This design was run with modified .lib files in place of the original ASAP7 PDK's. Gate delays, capacitances and power were changed (see the excerpt below), so these are not the results of the original ASAP7. The PDK's .lef, .gds and wire RC files are unchanged.

**config.mk**
```make
export PLATFORM = asap7
export DESIGN_NAME = data_to_axi_packer
export DESIGN_NICKNAME = d
export VERILOG_FILES = /design/src/rtl/data_to_axi_packer.sv
export SDC_FILE = /design/constraint.sdc
export NUM_CORES = 2
export LEC_CHECK = 0
export BUFFER_PORTS_ARGS = -buffer_cell BUFx3_ASAP7_75t_R
export CAP_MARGIN = 5
export CORE_MARGIN = 1
export CORE_UTILIZATION = 50
export CORNER = TC
export DETAILED_ROUTE_END_ITERATION = 7
export GPL_TIMING_DRIVEN = 0
export PLACE_DENSITY = 0.78
export SYNTH_ARGS = -nofsm -noshare
export SYNTH_HDL_FRONTEND = slang
export SYNTH_SLANG_ARGS = --single-unit
export TC_NLDM_LIB_FILES = /design/modified/asap7sc7p5t_AO_RVT_TT_nldm_211120.lib /design/modified/asap7sc7p5t_INVBUF_RVT_TT_nldm_220122.lib /design/modified/asap7sc7p5t_OA_RVT_TT_nldm_211120.lib /design/modified/asap7sc7p5t_SIMPLE_RVT_TT_nldm_211120.lib /design/modified/asap7sc7p5t_SEQ_RVT_TT_nldm_220123.lib
```
**constraint.sdc**
```tcl
# times in ps, capacitances in fF
create_clock -name clk -period 5220 [get_ports clk]
set_clock_uncertainty 15 [all_clocks]
set_input_delay 783 -clock clk [delete_from_list [all_inputs] [get_ports clk]]
set_output_delay 783 -clock clk [all_outputs]
set_load 1 [all_outputs]
```
**src/rtl/data_to_axi_packer.sv**
```systemverilog
// Packs a stream of DATA_WIDTH elements into AXI_WIDTH beats. Each element goes
// into the next lane, and a beat closes when its last lane fills or an element carries last.
module data_to_axi_packer #(
    parameter int DATA_WIDTH   = 64,
    parameter int AXI_WIDTH    = 512,
    parameter int NUM_ELEMENTS = AXI_WIDTH / DATA_WIDTH
) (
    input  logic                   clk,
    input  logic                   rst,
    input  logic [DATA_WIDTH-1:0]  in_data,
    input  logic                   in_keep,
    input  logic                   in_last,
    input  logic                   in_valid,
    output logic                   in_ready,
    output logic [AXI_WIDTH-1:0]   out_tdata,
    output logic [AXI_WIDTH/8-1:0] out_tkeep,
    output logic                   out_tlast,
    output logic                   out_tvalid,
    input  logic                   out_tready
);

    localparam int KEEP_PER_LANE = DATA_WIDTH / 8;
    localparam int CNT_WIDTH     = (NUM_ELEMENTS > 1) ? $clog2(NUM_ELEMENTS) : 1;

    if (AXI_WIDTH != NUM_ELEMENTS * DATA_WIDTH) begin : g_bad_width
        $error("data_to_axi_packer: AXI_WIDTH must equal NUM_ELEMENTS*DATA_WIDTH");
    end
    if ((DATA_WIDTH % 8) != 0) begin : g_bad_data_width
        $error("data_to_axi_packer: DATA_WIDTH must be a multiple of 8");
    end

    logic [CNT_WIDTH-1:0]    cnt_r;
    logic [AXI_WIDTH-1:0]    acc_data_r;
    logic [NUM_ELEMENTS-1:0] acc_keep_r;
    logic                    ov_r;
    logic [AXI_WIDTH-1:0]    tdata_r;
    logic [AXI_WIDTH/8-1:0]  tkeep_r;
    logic                    tlast_r;

    logic                    accept_s;
    logic                    complete_s;
    logic [AXI_WIDTH-1:0]    beat_data_s;
    logic [AXI_WIDTH/8-1:0]  beat_keep_s;

    assign in_ready   = !ov_r || out_tready;
    assign accept_s   = in_valid && in_ready;
    assign complete_s = accept_s && ((cnt_r == CNT_WIDTH'(NUM_ELEMENTS - 1)) || in_last);

    assign out_tdata  = tdata_r;
    assign out_tkeep  = tkeep_r;
    assign out_tlast  = tlast_r;
    assign out_tvalid = ov_r;

    // Completed beat: filled lanes from the accumulator, current element in lane cnt, rest zero
    always_comb begin
        beat_data_s = '0;
        beat_keep_s = '0;
        for (int i = 0; i < NUM_ELEMENTS; i++) begin
            if (CNT_WIDTH'(i) < cnt_r) begin
                beat_data_s[i*DATA_WIDTH +: DATA_WIDTH]       = acc_data_r[i*DATA_WIDTH +: DATA_WIDTH];
                beat_keep_s[i*KEEP_PER_LANE +: KEEP_PER_LANE] = {KEEP_PER_LANE{acc_keep_r[i]}};
            end else if (CNT_WIDTH'(i) == cnt_r) begin
                beat_data_s[i*DATA_WIDTH +: DATA_WIDTH]       = in_data;
                beat_keep_s[i*KEEP_PER_LANE +: KEEP_PER_LANE] = {KEEP_PER_LANE{in_keep}};
            end else begin
                beat_data_s[i*DATA_WIDTH +: DATA_WIDTH]       = {DATA_WIDTH{1'b0}};
                beat_keep_s[i*KEEP_PER_LANE +: KEEP_PER_LANE] = {KEEP_PER_LANE{1'b0}};
            end
        end
    end

    // Lane counter and accumulator; stale accumulator data is masked off by cnt at completion
    always_ff @(posedge clk or posedge rst) begin
        if (rst) begin
            cnt_r      <= '0;
            acc_data_r <= '0;
            acc_keep_r <= '0;
        end else if (accept_s) begin
            if (complete_s) begin
                cnt_r      <= '0;
                acc_keep_r <= '0;
            end else begin
                acc_data_r[cnt_r*DATA_WIDTH +: DATA_WIDTH] <= in_data;
                acc_keep_r[cnt_r]                          <= in_keep;
                cnt_r                                      <= cnt_r + CNT_WIDTH'(1);
            end
        end else begin
            cnt_r <= cnt_r;
        end
    end

    // Output register: a completing element reloads it even while the old beat drains
    always_ff @(posedge clk or posedge rst) begin
        if (rst) begin
            ov_r    <= 1'b0;
            tdata_r <= '0;
            tkeep_r <= '0;
            tlast_r <= 1'b0;
        end else if (complete_s) begin
            ov_r    <= 1'b1;
            tdata_r <= beat_data_s;
            tkeep_r <= beat_keep_s;
            tlast_r <= in_last;
        end else if (ov_r && out_tready) begin
            ov_r <= 1'b0;
        end else begin
            ov_r <= ov_r;
        end
    end

endmodule

```
**asap7_excerpts/config.mk**
```make
# From asap7/config.mk (excerpt)
# The design's config.mk overrides what is set with ?=.
export DONT_USE_CELLS          = *x1p*_ASAP7* *xp*_ASAP7*
export DONT_USE_CELLS          += SDF* ICG*
export IO_PLACER_H             ?= M4
export IO_PLACER_V             ?= M5
export MIN_ROUTING_LAYER       ?= M2
export MIN_CLK_ROUTING_LAYER   ?= M4
export MAX_ROUTING_LAYER       ?= M7
```
**asap7_excerpts/tech.lef**
```lef
# From asap7/lef/asap7_tech_1x_201209.lef (excerpt)
LAYER M2
  TYPE ROUTING ;
  DIRECTION HORIZONTAL ;
  WIDTH 0.018 ;
  PITCH 0.045 0.036 ;
END M2
LAYER M3
  TYPE ROUTING ;
  DIRECTION VERTICAL ;
  PITCH 0.036 ;
  WIDTH 0.018 ;
END M3
LAYER M4
  TYPE ROUTING ;
  DIRECTION HORIZONTAL ;
  PITCH 0.048 ;
  WIDTH 0.024 ;
END M4
LAYER M5
  TYPE ROUTING ;
  DIRECTION VERTICAL ;
  PITCH 0.048 ;
  WIDTH 0.024 ;
END M5
LAYER M6
  TYPE ROUTING ;
  DIRECTION HORIZONTAL ;
  PITCH 0.064 ;
  WIDTH 0.032 ;
END M6
LAYER M7
  TYPE ROUTING ;
  DIRECTION VERTICAL ;
  PITCH 0.064 ;
  WIDTH 0.032 ;
  TYPE ROUTING ;
  DIRECTION VERTICAL ;
END M7
# From asap7/lef/asap7sc7p5t_28_R_1x_220121a.lef (excerpt)
SITE asap7sc7p5t
  CLASS CORE ;
  SIZE 0.054 BY 0.270 ;
END asap7sc7p5t
```
**asap7_excerpts/setRC.tcl**
```tcl
# From asap7/setRC.tcl (excerpt)
# kohm/um and fF/um, for estimates until the routed wires are extracted.
set_layer_rc -layer M2 -resistance 4.62311E-02 -capacitance 1.84542E-01
set_layer_rc -layer M3 -resistance 3.63251E-02 -capacitance 1.53955E-01
set_layer_rc -layer M4 -resistance 2.03083E-02 -capacitance 1.89434E-01
set_layer_rc -layer M5 -resistance 1.93005E-02 -capacitance 1.71593E-01
set_layer_rc -layer M6 -resistance 1.18619E-02 -capacitance 1.76146E-01
set_layer_rc -layer M7 -resistance 1.25311E-02 -capacitance 1.47030E-01
set_wire_rc -signal -resistance 3.23151E-02 -capacitance 1.73323E-01
set_wire_rc -clock -resistance 5.13971E-02 -capacitance 1.44549E-01
```
**asap7_excerpts/modified/cells.lib**
```liberty
/* modified .lib: these are not the original PDK's values */
/* An excerpt, not the whole library; the values are the modified ones that the flow read. Cells:
   for some kinds of gate, the type with the most instances after synthesis. It also covers part of
   the worst setup path after layout. Some of that path's arcs have their delay table, with only the
   index points near the path's slews and loads. Further tables are examples, with their first few
   index points only. Units and nominal conditions, the same in each file, are given once.
   Everything else is left out. */
/* /design/modified/asap7sc7p5t_AO_RVT_TT_nldm_211120.lib (modified) */
library (asap7sc7p5t_AO_RVT_TT_nldm_211120) {
  delay_model : table_lookup;
  capacitive_load_unit (1,ff);
  leakage_power_unit : "1pW";
  time_unit : "1ps";
  voltage_unit : "1V";
  input_threshold_pct_fall : 50;
  input_threshold_pct_rise : 50;
  nom_voltage : 0.7;
  output_threshold_pct_fall : 50;
  output_threshold_pct_rise : 50;
  slew_lower_threshold_pct_fall : 10;
  slew_lower_threshold_pct_rise : 10;
  slew_upper_threshold_pct_fall : 90;
  slew_upper_threshold_pct_rise : 90;
  lu_table_template (delay_template_7x7_x1) {
    variable_1 : input_net_transition;
    variable_2 : total_output_net_capacitance;
  }
  power_lut_template (power_template_7x7_x1) {
    variable_1 : input_transition_time;
    variable_2 : total_output_net_capacitance;
  }
  cell (AO21x1_ASAP7_75t_R) {
    area : 0.08748;
    leakage_power () {
      value : 87.3598;
    }
    pin (Y) {
      direction : output;
      function : "(A1 * A2) + (B)";
      max_capacitance : 46.08;
      timing () {
        related_pin : "A1";
        timing_sense : positive_unate;
        timing_type : combinational;
        cell_rise (delay_template_7x7_x1) {
          index_1 ("5, 10, 20");
          index_2 ("0.72, 1.44, 2.88");
          values ( \
            "18.1748, 21.742, 28.2241", \
            "19.3824, 22.9479, 29.4241", \
            "21.6008, 25.17, 31.6593" \
          );
        }
      }
      internal_power () {
        related_pin : "B";
        when : "(!A1 * !A2)";
        rise_power (power_template_7x7_x1) {
          index_1 ("5, 10");
          index_2 ("0.72, 1.44, 2.88");
          values ( \
            "0.0950077, 0.0988184, 0.101938", \
            "0.0910973, 0.0946928, 0.0979273" \
          );
        }
      }
    }
    pin (A1) {
      direction : input;
      capacitance : 0.489302;
    }
    pin (A2) {
      direction : input;
      capacitance : 0.501618;
    }
    pin (B) {
      direction : input;
      capacitance : 0.502249;
    }
  }
}
/* /design/modified/asap7sc7p5t_INVBUF_RVT_TT_nldm_220122.lib (modified) */
library (asap7sc7p5t_INVBUF_RVT_TT_nldm_211120) {
  lu_table_template (delay_template_7x7_x1) {
    variable_1 : input_net_transition;
    variable_2 : total_output_net_capacitance;
  }
  power_lut_template (power_template_7x7_x1) {
    variable_1 : input_transition_time;
    variable_2 : total_output_net_capacitance;
  }
  cell (BUFx2_ASAP7_75t_R) {
    area : 0.0729;
    leakage_power () {
      value : 171.897;
    }
    pin (Y) {
      direction : output;
      function : "A";
      max_capacitance : 92.16;
      internal_power () {
        related_pin : "A";
        rise_power (power_template_7x7_x1) {
          index_1 ("5, 10");
          index_2 ("1.44, 2.88");
          values ( \
            "0.224193, 0.234914", \
            "0.219491, 0.229322" \
          );
        }
      }
    }
    pin (A) {
      direction : input;
      capacitance : 0.507565;
    }
  }
  cell (BUFx3_ASAP7_75t_R) {
    area : 0.08748;
    pin (Y) {
      direction : output;
      function : "A";
      max_capacitance : 92.16;
      timing () {
        related_pin : "A";
        timing_sense : positive_unate;
        timing_type : combinational;
        cell_fall (delay_template_7x7_x1) {
          index_1 ("5, 10, 20");
          index_2 ("1.44, 2.88, 5.76, 11.52");
          values ( \
            "17.9707, 20.376, 24.4354, 31.6174", \
            "19.7995, 22.2117, 26.2695, 33.4759", \
            "23.7843, 26.1753, 30.2106, 37.2342" \
          );
        }
      }
    }
    pin (A) {
      direction : input;
      capacitance : 0.59811;
    }
  }
  cell (INVx1_ASAP7_75t_R) {
    area : 0.04374;
    leakage_power () {
      value : 51.1588;
    }
    pin (Y) {
      direction : output;
      function : "!A";
      max_capacitance : 46.08;
      timing () {
        related_pin : "A";
        timing_sense : negative_unate;
        timing_type : combinational;
        cell_rise (delay_template_7x7_x1) {
          index_1 ("5, 10, 20");
          index_2 ("0.72, 1.44, 2.88");
          values ( \
            "8.70301, 12.4, 19.6251", \
            "10.9612, 14.636, 21.8143", \
            "14.6074, 19.2384, 26.6674" \
          );
        }
      }
    }
    pin (A) {
      direction : input;
      capacitance : 0.582732;
    }
  }
}
/* /design/modified/asap7sc7p5t_OA_RVT_TT_nldm_211120.lib (modified) */
library (asap7sc7p5t_OA_RVT_TT_nldm_211120) {
  lu_table_template (delay_template_7x7_x1) {
    variable_1 : input_net_transition;
    variable_2 : total_output_net_capacitance;
  }
  cell (OA211x2_ASAP7_75t_R) {
    area : 0.11664;
    leakage_power () {
      value : 117.25;
    }
    pin (Y) {
      direction : output;
      function : "(A1 * B * C) + (A2 * B * C)";
      max_capacitance : 92.16;
      timing () {
        related_pin : "A1";
        timing_sense : positive_unate;
        timing_type : combinational;
        cell_rise (delay_template_7x7_x1) {
          index_1 ("5, 10");
          index_2 ("1.44, 2.88, 5.76");
          values ( \
            "34.3849, 39.8571, 48.9935", \
            "36.2266, 41.7057, 50.8312" \
          );
        }
      }
    }
    pin (A1) {
      direction : input;
      capacitance : 0.502735;
    }
    pin (A2) {
      direction : input;
      capacitance : 0.532415;
    }
    pin (B) {
      direction : input;
      capacitance : 0.405626;
    }
    pin (C) {
      direction : input;
      capacitance : 0.416588;
    }
  }
}
/* /design/modified/asap7sc7p5t_SIMPLE_RVT_TT_nldm_211120.lib (modified) */
library (asap7sc7p5t_SIMPLE_RVT_TT_nldm_211120) {
  lu_table_template (delay_template_7x7_x1) {
    variable_1 : input_net_transition;
    variable_2 : total_output_net_capacitance;
  }
  cell (AND3x1_ASAP7_75t_R) {
    area : 0.08748;
    leakage_power () {
      value : 126.958;
    }
    pin (Y) {
      direction : output;
      function : "(A * B * C)";
      max_capacitance : 46.08;
      timing () {
        related_pin : "A";
        timing_sense : positive_unate;
        timing_type : combinational;
        cell_rise (delay_template_7x7_x1) {
          index_1 ("5, 10, 20");
          index_2 ("0.72, 1.44, 2.88");
          values ( \
            "41.8351, 49.0595, 61.4145", \
            "44.3101, 51.6248, 63.8379", \
            "49.7843, 56.8888, 69.2222" \
          );
        }
      }
    }
    pin (A) {
      direction : input;
      capacitance : 0.701808;
    }
    pin (B) {
      direction : input;
      capacitance : 0.658088;
    }
    pin (C) {
      direction : input;
      capacitance : 0.657225;
    }
  }
  cell (NAND2x1_ASAP7_75t_R) {
    area : 0.08748;
    leakage_power () {
      value : 67.5143;
    }
    pin (Y) {
      direction : output;
      function : "(!A) + (!B)";
      max_capacitance : 46.08;
      timing () {
        related_pin : "A";
        timing_sense : negative_unate;
        timing_type : combinational;
        cell_rise (delay_template_7x7_x1) {
          index_1 ("5, 10");
          index_2 ("0.72, 1.44");
          values ( \
            "10.9997, 14.1418", \
            "12.818, 16.0632" \
          );
        }
      }
    }
    pin (A) {
      direction : input;
      capacitance : 0.950576;
    }
    pin (B) {
      direction : input;
      capacitance : 0.950718;
    }
  }
  cell (NOR2x1_ASAP7_75t_R) {
    area : 0.08748;
    leakage_power () {
      value : 100.937;
    }
    pin (Y) {
      direction : output;
      function : "(!A * !B)";
      max_capacitance : 46.08;
      timing () {
        related_pin : "A";
        timing_sense : negative_unate;
        timing_type : combinational;
        cell_rise (delay_template_7x7_x1) {
          index_1 ("5, 10");
          index_2 ("0.72, 1.44");
          values ( \
            "11.7751, 15.3347", \
            "13.6828, 17.2705" \
          );
        }
      }
    }
    pin (A) {
      direction : input;
      capacitance : 1.17159;
    }
    pin (B) {
      direction : input;
      capacitance : 1.1901;
    }
  }
  cell (OR2x2_ASAP7_75t_R) {
    area : 0.08748;
    pin (Y) {
      direction : output;
      function : "(A) + (B)";
      max_capacitance : 92.16;
      timing () {
        related_pin : "B";
        timing_sense : positive_unate;
        timing_type : combinational;
        cell_fall (delay_template_7x7_x1) {
          index_1 ("10, 20");
          index_2 ("1.44, 2.88");
          values ( \
            "24.5807, 28.073", \
            "27.8681, 31.361" \
          );
        }
      }
    }
    pin (A) {
      direction : input;
      capacitance : 0.552322;
    }
    pin (B) {
      direction : input;
      capacitance : 0.567633;
    }
  }
  cell (OR3x1_ASAP7_75t_R) {
    area : 0.08748;
    leakage_power () {
      value : 114.592;
    }
    pin (Y) {
      direction : output;
      function : "(A) + (B) + (C)";
      max_capacitance : 46.08;
    }
    pin (A) {
      direction : input;
      capacitance : 0.644745;
    }
    pin (B) {
      direction : input;
      capacitance : 0.602838;
    }
    pin (C) {
      direction : input;
      capacitance : 0.603149;
    }
  }
  cell (TIEHIx1_ASAP7_75t_R) {
    area : 0.04374;
    leakage_power () {
      value : 1.23633;
    }
    pin (H) {
      direction : output;
      function : "1";
    }
  }
}
/* /design/modified/asap7sc7p5t_SEQ_RVT_TT_nldm_220123.lib (modified) */
library (asap7sc7p5t_SEQ_RVT_TT_nldm_220123) {
  lu_table_template (delay_template_7x7) {
    variable_1 : input_net_transition;
    variable_2 : total_output_net_capacitance;
  }
  power_lut_template (passive_power_template_7x1) {
    variable_1 : input_transition_time;
  }
  cell (DFFASRHQNx1_ASAP7_75t_R) {
    area : 0.37908;
    leakage_power () {
      value : 277.013;
    }
    pin (QN) {
      direction : output;
      function : "IQN";
      max_capacitance : 46.08;
      timing () {
        related_pin : "CLK";
        timing_sense : non_unate;
        timing_type : rising_edge;
        cell_rise (delay_template_7x7) {
          index_1 ("5, 10, 20");
          index_2 ("0.72, 1.44");
          values ( \
            "63.5946, 70.026", \
            "65.7333, 72.1625", \
            "69.894, 76.3447" \
          );
        }
      }
    }
    pin (CLK) {
      direction : input;
      capacitance : 0.467528;
      internal_power () {
        when : "(!D * !RESETN * !SETN * !QN)";
        rise_power (passive_power_template_7x1) {
          index_1 ("5, 10, 20");
          values ( \
            "0.38183, 0.377674, 0.370696" \
          );
        }
      }
    }
    pin (D) {
      direction : input;
      capacitance : 0.567296;
    }
    pin (RESETN) {
      direction : input;
      capacitance : 0.747188;
    }
    pin (SETN) {
      direction : input;
      capacitance : 1.09024;
    }
    ff (IQN,IQNN) {
      clear : "!SETN";
      clocked_on : "CLK";
      next_state : "!D";
      preset : "!RESETN";
    }
  }
}
```
# results with the modified .lib
Yosys cells after proc, flatten, opt, wreduce, memory -nomap -nowiden. Index checks and enable logic that the tools add are counted.

Register bits: 1101. Bits of input ports: 70. Output and inout port bits: 579. Word-level logic and storage cells: 77.

Add/sub/neg operators: 2. Order comparisons: 9. Eq/ne operators: 8. Shift operators: 2. Mux-type cells: 38. Bitwise operators: 1. Reduce and logical (&&, ||, !) cells: 10.

Operators with widths (count): $mux W64 (15); $bwmux W512 (1); $shift A64 B34 Y512 const A (1); $shiftx A64 B34 Y512 (1); $mux W8 (16); $neg A9 Y34 (1); $eq A3 B3 Y1 const A (4); $lt A3 B3 Y1 const A (3); $bwmux W8 (1); $eq A2 B3 Y1 const A (2); $lt A1 B3 Y1 const A (2); $lt A2 B3 Y1 const A (2); $logic_and A1 B1 Y1 (4); $lt A3 B4 Y1 const B (1); $add A3 B1 Y3 const B (1); $demux W1 S3 (1); $eq A1 B3 Y1 const A (1); $eq A3 B3 Y1 const B (1); $ge A3 B1 Y1 const B (1); $logic_not A3 Y1 (1); $mux W1 (3); $mux W3 (1); $logic_or A1 B1 Y1 (2); $reduce_and A2 Y1 (1); 3 further kinds (3).

Depth between registers and ports, before layout.
Word-level depth: 6. Depth in mapped cells: 8. Mapped depth without buffers: 4.

Worst setup path after synthesis. OpenSTA, ideal clock, no wires.

Path kind: input to output. Start point: input port out_tready. End point: output port in_ready. Arrival: 804.7 ps. Data required time: 4422.0 ps. Path slack: 3617.3 ps. Cell stages on the path: 1. Cell sequence: OR2x2.

Word-level cells in the longest chain between the ends: 1.

RTL lines: start, declared (RTL line 19) `input logic out_tready`; $logic_or A1 B1 Y1 (RTL line 45) `assign in_ready = !ov_r || out_tready;`; end, declared (RTL line 14) `output logic in_ready,`.

No other way between the ends.

Final worst setup path. Ends and elaborated chain as after synthesis.

The excerpt's cells in the synthesized netlist.
Instances and area: DFFASRHQNx1 (count 980, area 371.498 um^2); INVx1 (count 658, area 28.781 um^2); AO21x1 (count 651, area 56.949 um^2); BUFx2 (count 508, area 37.033 um^2); NOR2x1 (count 387, area 33.855 um^2); NAND2x1 (count 266, area 23.270 um^2); AND3x1 (count 200, area 17.496 um^2); OA211x2 (count 197, area 22.978 um^2); OR3x1 (count 130, area 11.372 um^2); BUFx3 (count 28, area 2.449 um^2); OR2x2 (count 2, area 0.175 um^2); TIEHIx1 (count 1, area 0.044 um^2); types not in the excerpt (18) (count 779, area 88.238 um^2); total (count 4787, area 694.139 um^2).

Worst setup path after layout, arc by arc. Extracted parasitics: loads include the wires, and delays are computed at the effective capacitance, not at the whole load.

Path kind: input to output. Arrival at the input port: 783.0 ps.

Arc by arc: BUFx3 (arc A to Y, edges fall to fall, wire delay to the input 0.0 ps, slew at the input 0.1 ps, output load 3.35 fF, arc delay 19.0 ps); OR2x2 (arc B to Y, edges fall to fall, wire delay to the input 0.2 ps, slew at the input 13.7 ps, output load 1.27 fF, arc delay 25.4 ps); BUFx3 (arc A to Y, edges fall to fall, wire delay to the input 0.1 ps, slew at the input 11.6 ps, output load 1.35 fF, arc delay 20.3 ps).

Arrival: 848.1 ps. Data required time: 4422.0 ps. Path slack: 3573.9 ps.

# results with the modified .lib
==> results.txt <==
TritonCTS built the clock tree. After routing the design area is 839.6 um^2. The clock network fraction of design power is between 20% and 30%. The final layout contains routed wiring with a total length of approximately 21000 um. Yosys attributes the largest share of cell area to DFFASRHQNx1_ASAP7_75t_R 54%, AO21x1_ASAP7_75t_R 8.2%, BUFx2_ASAP7_75t_R 5.3%, NOR2x1_ASAP7_75t_R 4.9%, AOI21x1_ASAP7_75t_R 4.4%. The count of antenna-violating nets left after detailed routing came out at 0. The max-slew violation count came out at 0.

The number of detailed-route iterations in the first pass is 5. The maximum operating frequency came out at between 600 and 700 MHz. The CTS buffer count is 54.

On the worst path, the slowest cell contributes a delay of around 25 ps. The slowest stage of the critical path is the OR2x2_ASAP7_75t_R cell. After detailed routing, the average wire length per cell comes to between 3 and 4 um. At the end of routability-driven placement, the weighted congestion stood at slightly above 0.6. The overall die height came out at 39.26 um. The critical path class is in -> out. The commonest cells after synthesis are 980 x DFFASRHQNx1_ASAP7_75t_R, 658 x INVx1_ASAP7_75t_R, 651 x AO21x1_ASAP7_75t_R, 508 x BUFx2_ASAP7_75t_R, 387 x NOR2x1_ASAP7_75t_R. The wire length of the first global-routing pass is between 20000 and 30000 um. The worst path required time came out at between 4000 and 5000 ps. Traced cell by cell, the critical path runs through BUFx3 -> OR2x2 -> BUFx3. The fraction of registers with async set/reset is 100.0%. Fill cells in the final layout number roughly 7000. The final net count is roughly 6600. The root buffer cell chosen for the clock tree is BUFx8_ASAP7_75t_R. The final hold violation count is 0. The signed area change from the synthesized netlist to the final layout is 20.95%. The count of port buffers added during placement came out at approximately 650. The category of the worst setup path launch point is a primary input. The share of the synthesized area in the top cell type came out at between 50% and 60%. The DRC violations left came out at 0.

After clock tree synthesis, the repair step resized 0 gates. Measured along the x axis, the die boundary spans approximately 39 um. Registers take 371.5 um^2.

The number of warnings issued by yosys is 1. The final setup violation count came out at 0. Across the VDD grid, the largest voltage drop is between 0.5 and 0.6 mV. The number of hold-repair buffers added at the cts stage is 0. The number of clock sinks came out at just under 1000.

The portion of the clock cycle consumed by the worst path in the final layout came out at a little under a third. The global routing usage summed across all routing layers came out at 16.09%. The transition time at the pin with the least slew margin came out at 196.9 ps. The clock-pin transition on the worst setup and hold timing paths is roughly 23 ps. The number of distinct library cells after synthesis came out at 30. Power spread over the standard cell area amounts to 1076 nW/um^2.

Clock latency on the worst-skew pair, taken at its later pin, is roughly 120 ps. The worst-case headroom to the max-slew limit came out at a little under 40%. In the routed layout, each cell is associated on average with a via count of 7.909. For this configuration, the core starts out at a cell density of around 50%. The family of cells with the greatest summed delay on the critical path is buffers and inverters. Summed over all nets, the switching power comes to 245.6 uW. The biggest fanout along the worst timing path came out at 4. The number of cells on the worst hold path is 1. The final worst hold slack is around 54 ps. The time the final worst path needs with I/O delays and setup came out at roughly 1600 ps. Global routing finished with a remaining overflow of 0. The endpoint type of the worst setup path is a primary output. The first-iteration detailed-routing DRC count is 1652. For the worst flop-to-flop path, the logic depth is 7.

The worst register-to-register path ends at out_tdata[30]. The most common cell in the synthesized netlist is DFFASRHQNx1_ASAP7_75t_R. The number of top-level pins is between 600 and 700. Setup repair after global routing left no endpoint under its margin.

The library cell occupying the most area in the post-synthesis netlist is DFFASRHQNx1_ASAP7_75t_R. Counting every instance in the synthesized netlist gives 4787. The synthesized area divided by synthesized cell count is around 0.15 um^2. The share of power burned in combinational logic is 26.9%. The min-delay analysis places its worst path in the category reg -> reg.

The largest net degree at the start of global routing came out at 48. The worst flop-to-flop path startpoint is out_tvalid. The post-CTS setup repair buffer count came out at 0. In this run the core area contains roughly 140 standard-cell rows. In the final layout, the multi-input gates occupy between 200 and 250 um^2.

The cell area after synthesis came out at roughly 690 um^2. The H-tree was split into 2 levels. The fraction of final layout cells with drive strength greater than 1 is around 28%.

Of the synthesized area, sequential elements account for approximately 54%. Tracing the worst setup path back leads to its startpoint at out_tready. The buffer levels on the longest clock path is 3. The total number of vias came out at around 54000. The most used flip-flop cell after synthesis is DFFASRHQNx1_ASAP7_75t_R. The placed cell area came out at 813.9 um^2. The area enclosed by the die boundary is about 1500 um^2. The worst register-to-register path has a setup slack of between 4000 and 5000 ps. The fraction of power consumed by sequential logic is between 50% and 60%. The standard cell core area came out at ~1400 um^2.

Internal power comes to between 600 and 700 uW. The number of gates on the worst path with buffers counted came out at 3. The arrival time of data at the critical path endpoint came out at 848 ps. The detailed-placement wirelength estimate is ~16000 um. In this design, the critical path's most frequently occurring cell is BUFx3_ASAP7_75t_R. Together, buffers and inverters on the worst path number 2. The number of global-route vias before repair is 46380.

The run finished with clean final reports. The max-cap violation count came out at 0. In this run switching power makes up 27.20% of total power. Counting flops and latches in the post-synthesis netlist gives a little under 1000. The last element of the critical path is in_ready.

The number of antenna diodes in the final layout is 0. The leakage power total is ~0.66 uW.
## per-stage QoR
step	setup TNS [ps]	total power (uW)	util, %	std cells	worst slack [ps]
6_report	0	903.0	61.00	6884	3574
5_1_grt	0	920.8	61.00	6884	3573
4_1_cts	0	899.8	61.00	6884	3575
3_5_place_dp	0	698.4	59.14	6782	3575
3_3_place_gp	-874.4	718.9	58.39	6757	-16.14
2_1_floorplan	0	640.9	-	5766	943.2
## logic make-up after synthesis
group	Yosys count	share of synthesized area, %
flops	980	53.52
buf+inv	1230	10.55
compound gates	1445	21.42
other cells	1	0.006301
simple gates	1131	14.51
## state kept, by name, summed over array words and instances (netlist names)
signal,cells
out_tdata,512
acc_data_r,448
out_tkeep,8
out_tvalid,1
cnt_r,3
out_tlast,1
acc_keep_r,7
## layout by cell type, fill, tap and decap left out, types with 5 or more instances in the layout
cell / n
BUFx3_ASAP7_75t_R: 676
BUFx12f_ASAP7_75t_R: 5
BUFx6f_ASAP7_75t_R: 5
TIEHIx1_ASAP7_75t_R: 980
NOR2x1_ASAP7_75t_R: 387
NAND2x1_ASAP7_75t_R: 266
AND3x1_ASAP7_75t_R: 200
INVx1_ASAP7_75t_R: 657
BUFx2_ASAP7_75t_R: 510
BUFx10_ASAP7_75t_R: 9
BUFx4f_ASAP7_75t_R: 28
OA211x2_ASAP7_75t_R: 197
INVx3_ASAP7_75t_R: 14
INVx5_ASAP7_75t_R: 6
BUFx24_ASAP7_75t_R: 27
AND2x2_ASAP7_75t_R: 72
OA21x2_ASAP7_75t_R: 197
AO32x1_ASAP7_75t_R: 68
AOI21x1_ASAP7_75t_R: 260
BUFx16f_ASAP7_75t_R: 58
BUFx8_ASAP7_75t_R: 5
OR3x1_ASAP7_75t_R: 130
AO21x1_ASAP7_75t_R: 651
AO221x1_ASAP7_75t_R: 66
AND4x1_ASAP7_75t_R: 67
DFFASRHQNx1_ASAP7_75t_R: 980
## routing by layer
metal  vias up  wire [um]  global-route usage, %
M3        5879      10060                  31.91
M1       18000          -                      -
M6           0          7                      0
M2       29910       6215                  36.58
M7           -          0                      0
M5          12        889                  3.858
M4         643       4117                  7.312
## power groups by stage
stage	combinational [uW]	sequential, uW	clock [uW]
global placement	234	485	0
floorplan	167	474	0
finish	243	452	208
detailed placement	239	459	0
global route	252	455	214
CTS	241	452	207
## worst min-delay path by stage
stage	from	endpoint	slack (ps)
2_1_floorplan	out_tdata[10]	out_tdata[10]	52
3_3_place_gp	out_tdata[57]	out_tdata[57]	54
3_5_place_dp	out_tdata[80]	out_tdata[80]	55
4_1_cts	out_tdata[80]	out_tdata[80]	54
5_1_grt	out_tdata[82]	out_tdata[82]	55
6_report	out_tdata[63]	out_tdata[63]	54
## layout make-up
type / count / share of cell area (%)
sequential: 980 / 44.25
clock buffer: 81 / 2.813
buffer: 570 / 5.279
tie: 980 / 5.106
multi-input combinational: 2576 / 29.70
timing repair buffer: 673 / 7.971
tap: 343 / 1.191
inverter: 660 / 3.449
clock inverter: 21 / 0.2414
Note: power is estimated with default switching activity, not from simulation.
